### src/rtl/ff_exc_pkg.sv
// Shared definitions for the flip-flop exciter.
// Holds the FSM state encoding, the bit positions of the per-flip-flop
// mismatch flags, the mismatch counter width and a saturating-increment helper.
package ff_exc_pkg;

    typedef enum logic [1:0] {
        StIdle,
        StDrive,
        StCheck
    } state_e;

    // err bit positions: {jk, sr, d, t}
    localparam int unsigned ErrW  = 4;
    localparam int unsigned ErrJk = 3;
    localparam int unsigned ErrSr = 2;
    localparam int unsigned ErrD  = 1;
    localparam int unsigned ErrT  = 0;

    localparam int unsigned CntW = 8;
    localparam logic [CntW-1:0] CntMax = '1;

    function automatic logic [CntW-1:0] sat_inc(input logic [CntW-1:0] v);
        return (v == CntMax) ? v : v + {{(CntW-1){1'b0}}, 1'b1};
    endfunction

endpackage

### src/rtl/ff_exc_encode.sv
// Combinational excitation table for JK, SR, D and T flip-flops.
// Ports:
//   q_jk, q_sr, q_d, q_t : current state of each driven flip-flop
//   tgt                  : desired next state
//   j, k, s, r, d, t     : excitation needed to reach tgt from each own q
// SR never produces s=r=1: a set is only requested from 0, a reset only from 1.
module ff_exc_encode (
    input  logic q_jk,
    input  logic q_sr,
    input  logic q_d,
    input  logic q_t,
    input  logic tgt,
    output logic j,
    output logic k,
    output logic s,
    output logic r,
    output logic d,
    output logic t
);

    // q_d is irrelevant to a D flip-flop's excitation; kept for a uniform interface.
    logic unused_q_d;
    assign unused_q_d = q_d;

    always_comb begin
        j = ~q_jk & tgt;
        k = q_jk & ~tgt;
        s = ~q_sr & tgt;
        r = q_sr & ~tgt;
        d = tgt;
        t = q_t ^ tgt;
    end

endmodule

### src/rtl/ff_exciter.sv
// Flip-flop exciter: accepts a target next state, drives the excitation that
// moves external JK/SR/D/T flip-flops to it, then checks their feedback.
// Ports:
//   clk, rst            : clock, asynchronous active-low reset
//   tgt_valid/tgt_ready : target handshake, one target per three cycles
//   tgt                 : desired next state for all four flip-flops
//   q_jk,q_sr,q_d,q_t   : flip-flop feedback
//   j,k,s,r,d,t         : registered excitation outputs
//   done, err           : one-cycle completion pulse, per-FF mismatch {jk,sr,d,t}
//   clr_cnt, mis_cnt    : synchronous clear, saturating count of failed checks
module ff_exciter
    import ff_exc_pkg::*;
(
    input  logic            clk,
    input  logic            rst,
    input  logic            tgt_valid,
    input  logic            tgt,
    output logic            tgt_ready,
    input  logic            q_jk,
    input  logic            q_sr,
    input  logic            q_d,
    input  logic            q_t,
    output logic            j,
    output logic            k,
    output logic            s,
    output logic            r,
    output logic            d,
    output logic            t,
    output logic            done,
    output logic [ErrW-1:0] err,
    input  logic            clr_cnt,
    output logic [CntW-1:0] mis_cnt
);

    state_e          state;
    logic            tgt_lat;
    logic            j_n, k_n, s_n, r_n, d_n, t_n;
    logic [ErrW-1:0] err_n;

    ff_exc_encode u_encode (
        .q_jk (q_jk),
        .q_sr (q_sr),
        .q_d  (q_d),
        .q_t  (q_t),
        .tgt  (tgt),
        .j    (j_n),
        .k    (k_n),
        .s    (s_n),
        .r    (r_n),
        .d    (d_n),
        .t    (t_n)
    );

    always_comb begin
        err_n        = '0;
        err_n[ErrJk] = (q_jk != tgt_lat);
        err_n[ErrSr] = (q_sr != tgt_lat);
        err_n[ErrD]  = (q_d != tgt_lat);
        err_n[ErrT]  = (q_t != tgt_lat);
    end

    assign tgt_ready = (state == StIdle);

    always_ff @(posedge clk or negedge rst) begin
        if (!rst) begin
            state   <= StIdle;
            tgt_lat <= 1'b0;
            j       <= 1'b0;
            k       <= 1'b0;
            s       <= 1'b0;
            r       <= 1'b0;
            d       <= 1'b0;
            t       <= 1'b0;
            done    <= 1'b0;
            err     <= '0;
        end else begin
            done <= 1'b0;
            unique case (state)
                StIdle: begin
                    if (tgt_valid) begin
                        j       <= j_n;
                        k       <= k_n;
                        s       <= s_n;
                        r       <= r_n;
                        d       <= d_n;
                        t       <= t_n;
                        tgt_lat <= tgt;
                        state   <= StDrive;
                    end
                end
                StDrive: begin
                    // Return to hold excitation; d keeps the target so the D FF stays put.
                    j     <= 1'b0;
                    k     <= 1'b0;
                    s     <= 1'b0;
                    r     <= 1'b0;
                    t     <= 1'b0;
                    state <= StCheck;
                end
                StCheck: begin
                    err   <= err_n;
                    done  <= 1'b1;
                    state <= StIdle;
                end
                default: state <= StIdle;
            endcase
        end
    end

    // Counts on the same edge that raises done, so mis_cnt is current while done is high.
    always_ff @(posedge clk or negedge rst) begin
        if (!rst) begin
            mis_cnt <= '0;
        end else if (clr_cnt) begin
            mis_cnt <= '0;
        end else if (state == StCheck && err_n != '0) begin
            mis_cnt <= sat_inc(mis_cnt);
        end
    end

endmodule
### config.mk
export PLATFORM = ihp-sg13g2
export DESIGN_NAME = ff_exciter
export DESIGN_NICKNAME = d
export VERILOG_FILES = /design/src/rtl/ff_exc_pkg.sv /design/src/rtl/ff_exc_encode.sv /design/src/rtl/ff_exciter.sv
export SDC_FILE = /design/constraint.sdc
export NUM_CORES = 1
export LEC_CHECK = 0
export ABC_AREA = 1
export BUFFER_PORTS_ARGS = -buffer_cell sg13g2_buf_2
export CORE_UTILIZATION = 30
export CTS_BUF_LIST = sg13g2_buf_16
export CTS_CLUSTER_DIAMETER = 60
export CTS_CLUSTER_SIZE = 5
export DETAILED_ROUTE_END_ITERATION = 12
export GPL_ROUTABILITY_DRIVEN = 0
export SYNTH_ARGS = -nofsm -noshare
export SYNTH_HDL_FRONTEND = slang
export SYNTH_HIERARCHICAL = 1
export SYNTH_SLANG_ARGS = --single-unit
### constraint.sdc
create_clock -name clk -period 0.95 [get_ports clk]
set_input_delay 0.19 -clock clk [delete_from_list [all_inputs] [get_ports clk]]
set_output_delay 0.19 -clock clk [all_outputs]
set_load 0.005 [all_outputs]
# == Word-level counts from Yosys, hierarchy flattened ==
# Index checks and enable logic that the tools add are counted.
# classes
add_sub_neg,1
n_bitwise,8
mux,16
reduce_logical,8
eq_ne,9
# ops
cell,n
two-way mux 8 bit,3
one-hot mux 1 bit (2 select lines),5
"adder 8 x 1 -> 8 bit, second input constant",1
"equality test 8 bit, second input constant",1
two-way mux 1 bit,6
AND reduction 2 bit,3
AND 1 bit,4
!= test 1 bit,4
"!= test 2 bit, second input constant",2
one-hot mux 2 bit (2 select lines),1
nonzero test 2 bit,2
nonzero test 4 bit,1
inverter 1 bit,3
"equality test 2 x 1 -> 1 bit, second input constant",1
"equality test 2 bit, second input constant",1
zero test 2 bit,1
two-way mux 2 bit,1
logical AND 1 bit,1
XOR 1 bit,1
# totals
register_bits,21
in_bits,9

# == Depth between registers and ports, before layout ==
# Gate-level depths: netlist of run 1.
# depth
ltp_word,5
depth_mapped,8

# == Hierarchy ==
# Netlist of run 1, hierarchy kept.
# modules_own_cells
mod,cells_each,area_per_inst_um2,n_inst,seq_area_each_um2
ff_exciter,114,1847.1,1,1077.8
ff_exc_encode,7,59.9,1,0.0

# == Worst setup path before layout of run 1 ==
# OpenSTA, ideal clock, no wires.
# synth_timing
kind,reg-to-reg
start,reg mis_cnt[0]
end,reg mis_cnt[1]
required_ps,831
path_buffers,0
synth_period_minus_slack_ps,1024
stages_incl_launch_ff,8
setup_time_ps,119
arrival_time_ps,905
slack_ps,-74
path_cell_list,dfrbpq_1 > nand3_1 > nor3_2 > nand4_1 > nand2_2 > nand2_2 > nand2_1 > nand2_1
# synth_between
elab_chain_len,4
word_cells_on_any_way,7
cone_classes,add/sub (1); eq/ne (2); mux (3); reduce/logical (1)
# synth_lines
item,line_no,source
start: declaration,ff_exciter.sv:32,output logic [CntW-1:0] mis_cnt
start signal: assignment,ff_exciter.sv:117,mis_cnt <= sat_inc(mis_cnt);
adder 8 x 1 -> 8 bit,ff_exc_pkg.sv:23,"return (v == CntMax) ? v : v + {{(CntW-1){1'b0}}, 1'b1};"
two-way mux 8 bit,ff_exc_pkg.sv:23,
two-way mux 8 bit,ff_exciter.sv:116,end else if (state == StCheck && err_n != '0) begin
two-way mux 8 bit,ff_exciter.sv:114,end else if (clr_cnt) begin
# Parallel ways exist; a longest one is shown, timed or not. The select of a mux whose other input is x is not followed.
# A chain may end at the register's enable or synchronous reset.

# == Final worst setup path of run 1 ==
# layout_timing
start,reg mis_cnt[2]
end,reg mis_cnt[3]
# The elaborated chain is that of the path after synthesis.

==> flow_metrics.tcl, run 1 <==
set metrics [dict create \
    synth.yosys.seq_area_share_pct 56.5 \
    track_usage_pct 4.26 \
    hpwl_um 2930 \
    r2r_slack_ns -0.04 \
    ys_warn_count 4 \
    combPwrFrac_pct 13.2 \
    maxCapViolations 0 \
    drt-total-wl_um 3640 \
    fin_worst_skew_ns 0.00265 \
    setup_ws_ns -0.0448 \
    slew_headroom_pct 90.8 \
    rsz0062_at_grt "true" \
    grt_pass1_vias 998 \
    cts_root_buf "buf_16" \
    drive_above_1_share_pct 28.7 \
    metal3_length_um 1810 \
    min_period_ns 0.995 \
    maxSlewViolCount 0 \
    dp_slack_ns -0.0644 \
    ys_types 18 \
    worst_r2r_path_depth 7 \
    violations "negative setup slack" \
    p_leak_nw 222 \
    hp-class "in -> reg" \
    wl_metal4_um 50 \
    dieArea_sq_um 13200 \
    taps 0 \
    worstHoldEndpoint "mis_cnt[7]" \
    p_total_mw 2.99 \
    fin_area_sq_um 2630 \
    chipHeight_um 115 \
    layout_common_cells "buf_2, nand2_1, buf_1, dfrbpq_1, inv_1" \
    hold_viol 0 \
    synth_nets 130 \
    p_sw_uw 537 \
    cp_max_fo 5 \
    rr_endpoint "mis_cnt[3]" \
    worst-slew-pin-transition_ns 0.232 \
    fin_crit_sh_pct 105 \
    final_common_cell "buf_2" \
    start_util_pct 31.8 \
    path_clk_slew_ns 0.02 \
    cp_data_required_time_ns 0.96 \
    irDropWorstVdd_uv 7990 \
    vias 925 \
    antenna_found_initial 0 \
    drc 0 \
    p_per_area_nw_per_um2 1140 \
    io_buffer_count 28 \
    arrival_ns 1.01 \
    grt_max_degree 9 \
    cts_buffers 5 \
    endpoint_kind "flop" \
    overflow 0 \
    avgSynthCellArea_sq_um 15.8 \
    drv_fanout 0 \
    p_clk_share_pct 35.4 \
    crit_type "reg -> reg" \
    hold_path_startpoint "clr_cnt" \
    antennaDiodeCount 0 \
    setup_viol 8 \
    place_area_sq_um 2320 \
    syn_inst 121 \
    clockBufferDepth 2 \
    startpoint_type "flop" \
    nNetsFinal 190 \
    viasPerCell 5.11 \
    ant_nets 0 \
    power_frac_seq_pct 51.4 \
    grt_pass1_wl_um 6080 \
    r2r_start "mis_cnt[2]" \
    drt_iter0_markers 99 \
    swShare_pct 18.0 \
    drt-wirelength-per-cell_um 20.1 \
    p_int_mw 2.45 \
    fmax_mhz 1010 \
    clock_sink_count 22 \
    first_pass_iters 4 \
    whs_path_depth 2 \
    ios 29 \
    core_sq_um 5990 \
    rows 20 \
    wl_metal2_um 1780 \
    outcome "complete, but fails checks" \
    h-tree-depth 2 \
    dieWidth_um 115 \
    clk_latency_ns 0.13 \
    nFillCells 392 \
    syn_to_final_growth_pct 37.7 \
    syn_area_sq_um 1910 \
    ys_seq_elements 22 \
    cts_tree "done" \
]
-- metal layers --
metal   track usage, %  part of all wire (%)
Metal2            9.94                    49
Metal5               0                     0
Metal3            7.37                    50
Metal4               0                   1.4
-- worst max-delay path by stage --
stage / cells after the start / start / slack [ns] / end
finish: 7 / mis_cnt[2] / -0.04 / mis_cnt[3]
global route: 7 / mis_cnt[2] / -0.17 / mis_cnt[2]
detailed placement: 7 / mis_cnt[0] / -0.06 / mis_cnt[1]
global placement: 7 / mis_cnt[2] / -0.07 / mis_cnt[1]
floorplan: 7 / mis_cnt[0] / -0.04 / mis_cnt[1]
CTS: 7 / mis_cnt[2] / -0.04 / mis_cnt[3]
-- cells in the mapped netlist --
cell	number	area, sq um
a21oi_1	6	54.4
buf_1	1	7.26
dfrbpq_1	22	1080
inv_1	16	87.1
inv_2	1	7.26
mux2_1	2	36.3
nand2_1	23	167
nand2_2	2	21.8
nand3_1	9	81.6
nand4_1	2	21.8
nor2_1	15	109
nor2_2	1	10.9
nor2b_1	4	36.3
nor3_1	5	45.4
nor3_2	1	16.3
o21ai_1	6	54.4
xnor2_1	4	58.1
xor2_1	1	14.5
-- logic make-up after synthesis --
| group | synth area share (%) |
|---|---|
| and+or+nand+nor | 26.7 |
| muxes | 1.90 |
| xor gates and xnor gates | 3.81 |
| AOI/OAI and AO/OA | 5.71 |
| DFF | 56.5 |
| buffers and inverters | 5.33 |
-- critical path: stages (launching register included) --
cell	delay (ns)
dfrbpq_2	0.18
nand3_1	0.11
nor3_2	0.11
nand4_1	0.17
nand2_2	0.11
nand2_2	0.11
nand2_1	0.05
nand2_1	0.04
-- stage by stage --
stage	hold slack [ns]	util, %	cells	TNS (ns)
floorplan	0.239	-	121	-0.224
global placement	0.250	38.8	170	-0.342
detailed placement	0.256	38.8	170	-0.327
CTS	0.223	43.3	179	-0.176
global route	0.232	43.8	181	-1.14
finish	0.230	43.8	181	-0.263
-- power groups by stage --
stage | clock [mW] | combinational, mW | sequential (mW)
global route | 1.12 | 0.446 | 1.55
CTS | 1.08 | 0.403 | 1.54
global placement | 0 | 0.384 | 1.54
finish | 1.06 | 0.394 | 1.54
detailed placement | 0 | 0.392 | 1.54
floorplan | 0 | 0.159 | 1.54
-- final cells by class --
cell class,instances,area [sq um],area share [%]
flip-flops and latches,22,1090,41.3
multi-input cells,81,738,28.1
repair buffers,54,468,17.8
clock buffers,5,227,8.64
inverters,17,96.2,3.66
clock inverters,2,10.9,0.415
-- registers in the layout, summed over array words and instances (netlist names) --
name and flops:
s 1, k 1, state 2, mis_cnt 8, err 4, tgt_lat 1
t 1, r 1, done 1, j 1, d 1
-- repair_timing --
action	CTS	global route
hold endpoints to repair	0	0
pin swaps	1	2
cloned	0	0
endpoints found under the setup margin	7	8
setup buffers	2	2
hold buffers	0	0
resized for setup	1	6
Power figures use the tool's default switching activity.
==> inputs of run 2 (changes only) <==
--- a/config.mk
+++ b/config.mk
@@ -6,13 +6,14 @@
 export NUM_CORES = 1
 export LEC_CHECK = 0
 export ABC_AREA = 1
-export BUFFER_PORTS_ARGS = -buffer_cell sg13g2_buf_2
 export CORE_UTILIZATION = 30
 export CTS_BUF_LIST = sg13g2_buf_16
 export CTS_CLUSTER_DIAMETER = 60
 export CTS_CLUSTER_SIZE = 5
 export DETAILED_ROUTE_END_ITERATION = 12
+export DONT_BUFFER_PORTS = 1
 export GPL_ROUTABILITY_DRIVEN = 0
+export PLACE_DENSITY = 0.44
 export SYNTH_ARGS = -nofsm -noshare
 export SYNTH_HDL_FRONTEND = slang
 export SYNTH_HIERARCHICAL = 1
==> flow_metrics.tcl, run 2 (synthesis results as in run 1) <==
set metrics [dict create \
    drt-wirelength-per-cell_um 23.5 \
    nFillCells 384 \
    layout_common_cells "buf_1, nand2_1, inv_1, dfrbpq_1, nor2_1" \
    irDropWorstVdd_uv 7430 \
    h-tree-depth 2 \
    slew_headroom_pct 89.8 \
    clockBufferDepth 2 \
    fin_worst_skew_ns 0.000923 \
    fin_cells 153 \
    crit_type "reg -> reg" \
    max_stage_delay_ns 0.18 \
    vias 830 \
    grt_pass1_wl_um 5450 \
    p_leak_nw 238 \
    cts_tree "done" \
    cp_cell_sequence "nand3_1 > nor3_2 > nand4_1 > nand2_2 > buf_1 > nand3_1 > nand2_1" \
    place_area_sq_um 2070 \
    min_period_ns 1.00 \
    dieWidth_um 115 \
    hold_ws_ns 0.112 \
    setup_tns_ns -0.253 \
    path_clk_slew_ns 0.02 \
    taps 0 \
    startpoint_type "flop" \
    maxSlewViolCount 0 \
    drt-total-wl_um 3590 \
    viasPerCell 5.42 \
    numPlacedInstances 142 \
    reg_top3 "mis_cnt x8, err x4, state x2" \
    antennaDiodeCount 0 \
    io_buffer_count 0 \
    first_pass_iters 4 \
    chipHeight_um 115 \
    hp-class "in -> reg" \
    antenna_found_initial 0 \
    hold_viol 0 \
    nNetsFinal 161 \
    arrival_ns 1.02 \
    path_delay_family "simple AND/OR/NAND/NOR gates" \
    outcome "complete, but fails checks" \
    maxCapViolations 0 \
    cp_max_fo 5 \
    drv_fanout 0 \
    overflow 0 \
    postCtsHoldBufs 0 \
    setup_ws_ns -0.0539 \
    fin_crit_sh_pct 106 \
    syn_to_final_growth_pct 23.2 \
    cp_slowest_cell "dfrbpq_2" \
    rsz0062_at_grt "true" \
    top_register "mis_cnt" \
    fin_area_sq_um 2350 \
    hpwl_um 2670 \
    drt_iter0_markers 50 \
    start_util_pct 31.8 \
    p_total_mw 2.88 \
    path_buf_inv 1 \
    largest_reg_flops 8 \
    cp_data_required_time_ns 0.96 \
    dieArea_sq_um 13200 \
    rows 20 \
    final_common_cell "buf_1" \
    setup_viol 7 \
    core_sq_um 5990 \
    drc 0 \
    clk_latency_ns 0.13 \
    grt_pass1_vias 879 \
    ios 29 \
    track_usage_pct 3.99 \
    violations "negative setup slack" \
    drive_above_1_share_pct 13.1 \
    clock_sink_count 22 \
    p_per_area_nw_per_um2 1230 \
    cts_root_buf "buf_16" \
    cts_buffers 5 \
    grt_max_degree 23 \
    crit_path_frequent_cell "nand3_1" \
    ant_nets 0 \
    worst-slew-pin-transition_ns 0.256 \
    fmax_mhz 996 \
    endpoint_kind "flop" \
]
[run 2: metrics by stage]
| step | worst slack (ns) | util [%] |
|---|---|---|
| final | -0.0539 | 39.2 |
| after global routing | -0.129 | 39.2 |
| after CTS | -0.0637 | 39.2 |
| after detailed placement | -0.0462 | 34.5 |
| after global placement | -0.0298 | 34.5 |
| after floorplan | -0.0446 | - |
[run 2: area by class of cell]
cell class | instances | area, sq um | share of cell area (%)
clock inverters | 3 | 16.3 | 0.695
inverters | 17 | 94.3 | 4.02
flip-flops and latches | 22 | 1090 | 46.2
multi-input cells | 81 | 742 | 31.6
repair buffers | 25 | 185 | 7.88
clock buffers | 5 | 227 | 9.65
[run 2: layer usage]
layer / GRT usage (%) / wire [um] / share of wire [%] / up-vias
Metal1: - / - / - / 468
Metal2: 8.88 / 1890 / 53 / 360
Metal3: 7.26 / 1700 / 47 / 2
Metal4: 0 / 1 / 0.028 / 0
Metal5: 0 / 0 / 0 / -
[run 2: where the power goes]
part / internal (mW) / total [mW] / switching (mW)
combinational: 0.123 / 0.253 / 0.130
clock: 0.775 / 1.08 / 0.301
sequential: 1.47 / 1.55 / 0.0791
[run 2: worst paths after layout]
path | from | end | slack, ns | depth (start not counted)
max | mis_cnt[2] | mis_cnt[3] | -0.05 | 7
min | clr_cnt | mis_cnt[7] | 0.11 | 1
max reg2reg | mis_cnt[2] | mis_cnt[3] | -0.05 | 7
min reg2reg | state[1] | state[1] | 0.26 | 1
max in group asynchronous | rst | state[1] | 0.77 | 0
min in group asynchronous | rst | err[3] | 0.16 | 0
[run 2: timing repair]
item / CTS / global route
gates resized for setup: 7 / 0
pin swaps: 3 / 2
setup buffers: 3 / 2
setup endpoints to repair: 8 / 8
[run 2: worst reg2reg max path, stage delays in order, from the launching register on]
cell and delay (ns):
dfrbpq_2 0.18, nand3_1 0.11, nor3_2 0.12, nand4_1 0.17
nand2_2 0.09, buf_1 0.09, nand3_1 0.07, nand2_1 0.05
==> inputs of run 3 (changes only) <==
--- a/config.mk
+++ b/config.mk
@@ -13,7 +13,7 @@
 export DETAILED_ROUTE_END_ITERATION = 12
 export DONT_BUFFER_PORTS = 1
 export GPL_ROUTABILITY_DRIVEN = 0
-export PLACE_DENSITY = 0.44
+export SLEW_MARGIN = 10
 export SYNTH_ARGS = -nofsm -noshare
 export SYNTH_HDL_FRONTEND = slang
 export SYNTH_HIERARCHICAL = 1
==> flow_metrics.tcl, run 3 (synthesis results as in run 1) <==
set metrics [dict create \
    endpoint "mis_cnt[2]" \
    drv_fanout 0 \
    critPathLaunch "mis_cnt[0]" \
    hp-class "in -> reg" \
    fin_worst_skew_ns 0.00209 \
    postCtsHoldBufs 0 \
    cts_tree "done" \
    hpwl_um 2750 \
    fmax_mhz 971 \
    outcome "complete, but fails checks" \
    vias 870 \
    nNetsFinal 162 \
    track_usage_pct 4.12 \
    worst_r2r_path_depth 7 \
    cp_max_fo 7 \
    path_clk_slew_ns 0.02 \
    hold_ws_ns 0.106 \
    clk_latency_ns 0.13 \
    cp_slowest_cell "dfrbpq_2" \
    r2r_slack_ns -0.08 \
    rows 20 \
    metal3_length_um 1770 \
    cp_cell_sequence "nand3_1 > nor3_2 > nand4_1 > nand2_2 > buf_1 > nand3_1 > nand2_1" \
    startpoint_type "flop" \
    rsz0062_at_grt "true" \
    setup_viol 7 \
    worst-slew-pin-transition_ns 0.225 \
    ios 29 \
    ant_nets 0 \
    final_core_util_pct 39.4 \
    nFillCells 381 \
    cts_buffers 5 \
    overflow 0 \
    p_per_area_nw_per_um2 1230 \
    multi_input_area_sq_um 749 \
    viasPerCell 5.69 \
    syn_to_final_growth_pct 23.7 \
    core_sq_um 5990 \
    rr_endpoint "mis_cnt[2]" \
    drt_iter0_markers 108 \
    io_buffer_count 0 \
    r2r_start "mis_cnt[0]" \
    drt-wirelength-per-cell_um 24.7 \
    endpoint_kind "flop" \
    maxSlewViolCount 0 \
    clockBufferDepth 2 \
    layout_common_cells "buf_1, nand2_1, inv_1, dfrbpq_1, nor2_1" \
    violations "negative setup slack" \
    wl_metal2_um 1900 \
    cp.depth 7 \
    cp_data_required_time_ns 0.97 \
    path_delay_family "simple AND/OR/NAND/NOR gates" \
    grt_pass1_wl_um 5620 \
    largest_reg_flops 8 \
    p_leak_nw 238 \
    clock_sink_count 22 \
    dieArea_sq_um 13200 \
    irDropWorstVdd_uv 7380 \
    dp_slack_ns -0.0446 \
    drt-total-wl_um 3780 \
    final-seq-area_sq_um 1090 \
    arrival_ns 1.05 \
    crit_path_frequent_cell "nand3_1" \
    cts_root_buf "buf_16" \
    drc 0 \
    max_stage_delay_ns 0.18 \
    antennaDiodeCount 0 \
    crit_type "reg -> reg" \
    first_pass_iters 4 \
    taps 0 \
    dieWidth_um 115 \
    wl_metal4_um 107 \
    hold_viol 0 \
    fin_crit_sh_pct 108 \
    grt_pass1_vias 860 \
    slew_headroom_pct 91.0 \
    min_period_ns 1.03 \
    reg_top3 "mis_cnt x8, err x4, state x2" \
    start_util_pct 31.8 \
    maxCapViolations 0 \
    h-tree-depth 2 \
    final_common_cell "buf_1" \
    path_buf_inv 1 \
    top_register "mis_cnt" \
    chipHeight_um 115 \
    setup_ws_ns -0.0796 \
    drive_above_1_share_pct 14.4 \
    grt_max_degree 23 \
    antenna_found_initial 0 \
]
-- run 3: cell count changes in the layout (fill, tap and decap cells not counted) --
cell	delta
nand2_2	+2
nand2_1	-2
inv_1	-1
buf_1	+1
-- run 3: power breakdown --
group	internal [mW]	switching [mW]
Sequential	1.47	0.0842
Clock	0.772	0.296
Combinational	0.129	0.137
Total	2.37	0.517
-- run 3: per-stage QoR --
| stage | std cells | TNS, ns | power (mW) | area [sq um] |
|---|---|---|---|---|
| final | 153 | -0.417 | 2.89 | 2360 |
| after floorplan | 121 | -0.224 | 1.70 | 1910 |
| after global placement | 138 | -0.0690 | 1.80 | 2040 |
| after global routing | 153 | -0.811 | 3.00 | 2360 |
| after CTS | 148 | -0.179 | 2.89 | 2300 |
| after detailed placement | 138 | -0.302 | 1.81 | 2040 |
-- run 3: worst min-delay path by stage --
stage	slack, ns	depth (start not counted)	endpoint	from
3_5_place_dp	0.25	1	mis_cnt[7]	clr_cnt
5_1_grt	0.10	1	mis_cnt[7]	clr_cnt
2_1_floorplan	0.24	1	state[1]	state[1]
3_3_place_gp	0.25	1	state[1]	state[1]
4_1_cts	0.11	1	mis_cnt[7]	clr_cnt
6_report	0.11	1	mis_cnt[7]	clr_cnt
-- run 3: timing repair --
action | in CTS | in global routing
pin swaps | 3 | 10
setup buffers | 3 | 7
endpoints found under the setup margin | 8 | 8
resized for setup | 3 | 5
-- run 3: routing by layer --
layer,GRT usage [%],vias up,share of wire [%]
Metal5,0,-,0
Metal4,0,0,2.8
Metal3,6.92,29,47
Metal2,9.91,375,50
Metal1,-,466,-
-- run 3: final cells by class --
class | instances | share of cell area [%]
inverter | 17 | 4.00
multi-input combinational | 81 | 31.8
clock buffer | 5 | 9.62
sequential | 22 | 46.0
clock inverter | 2 | 0.462
timing repair buffer | 26 | 8.15
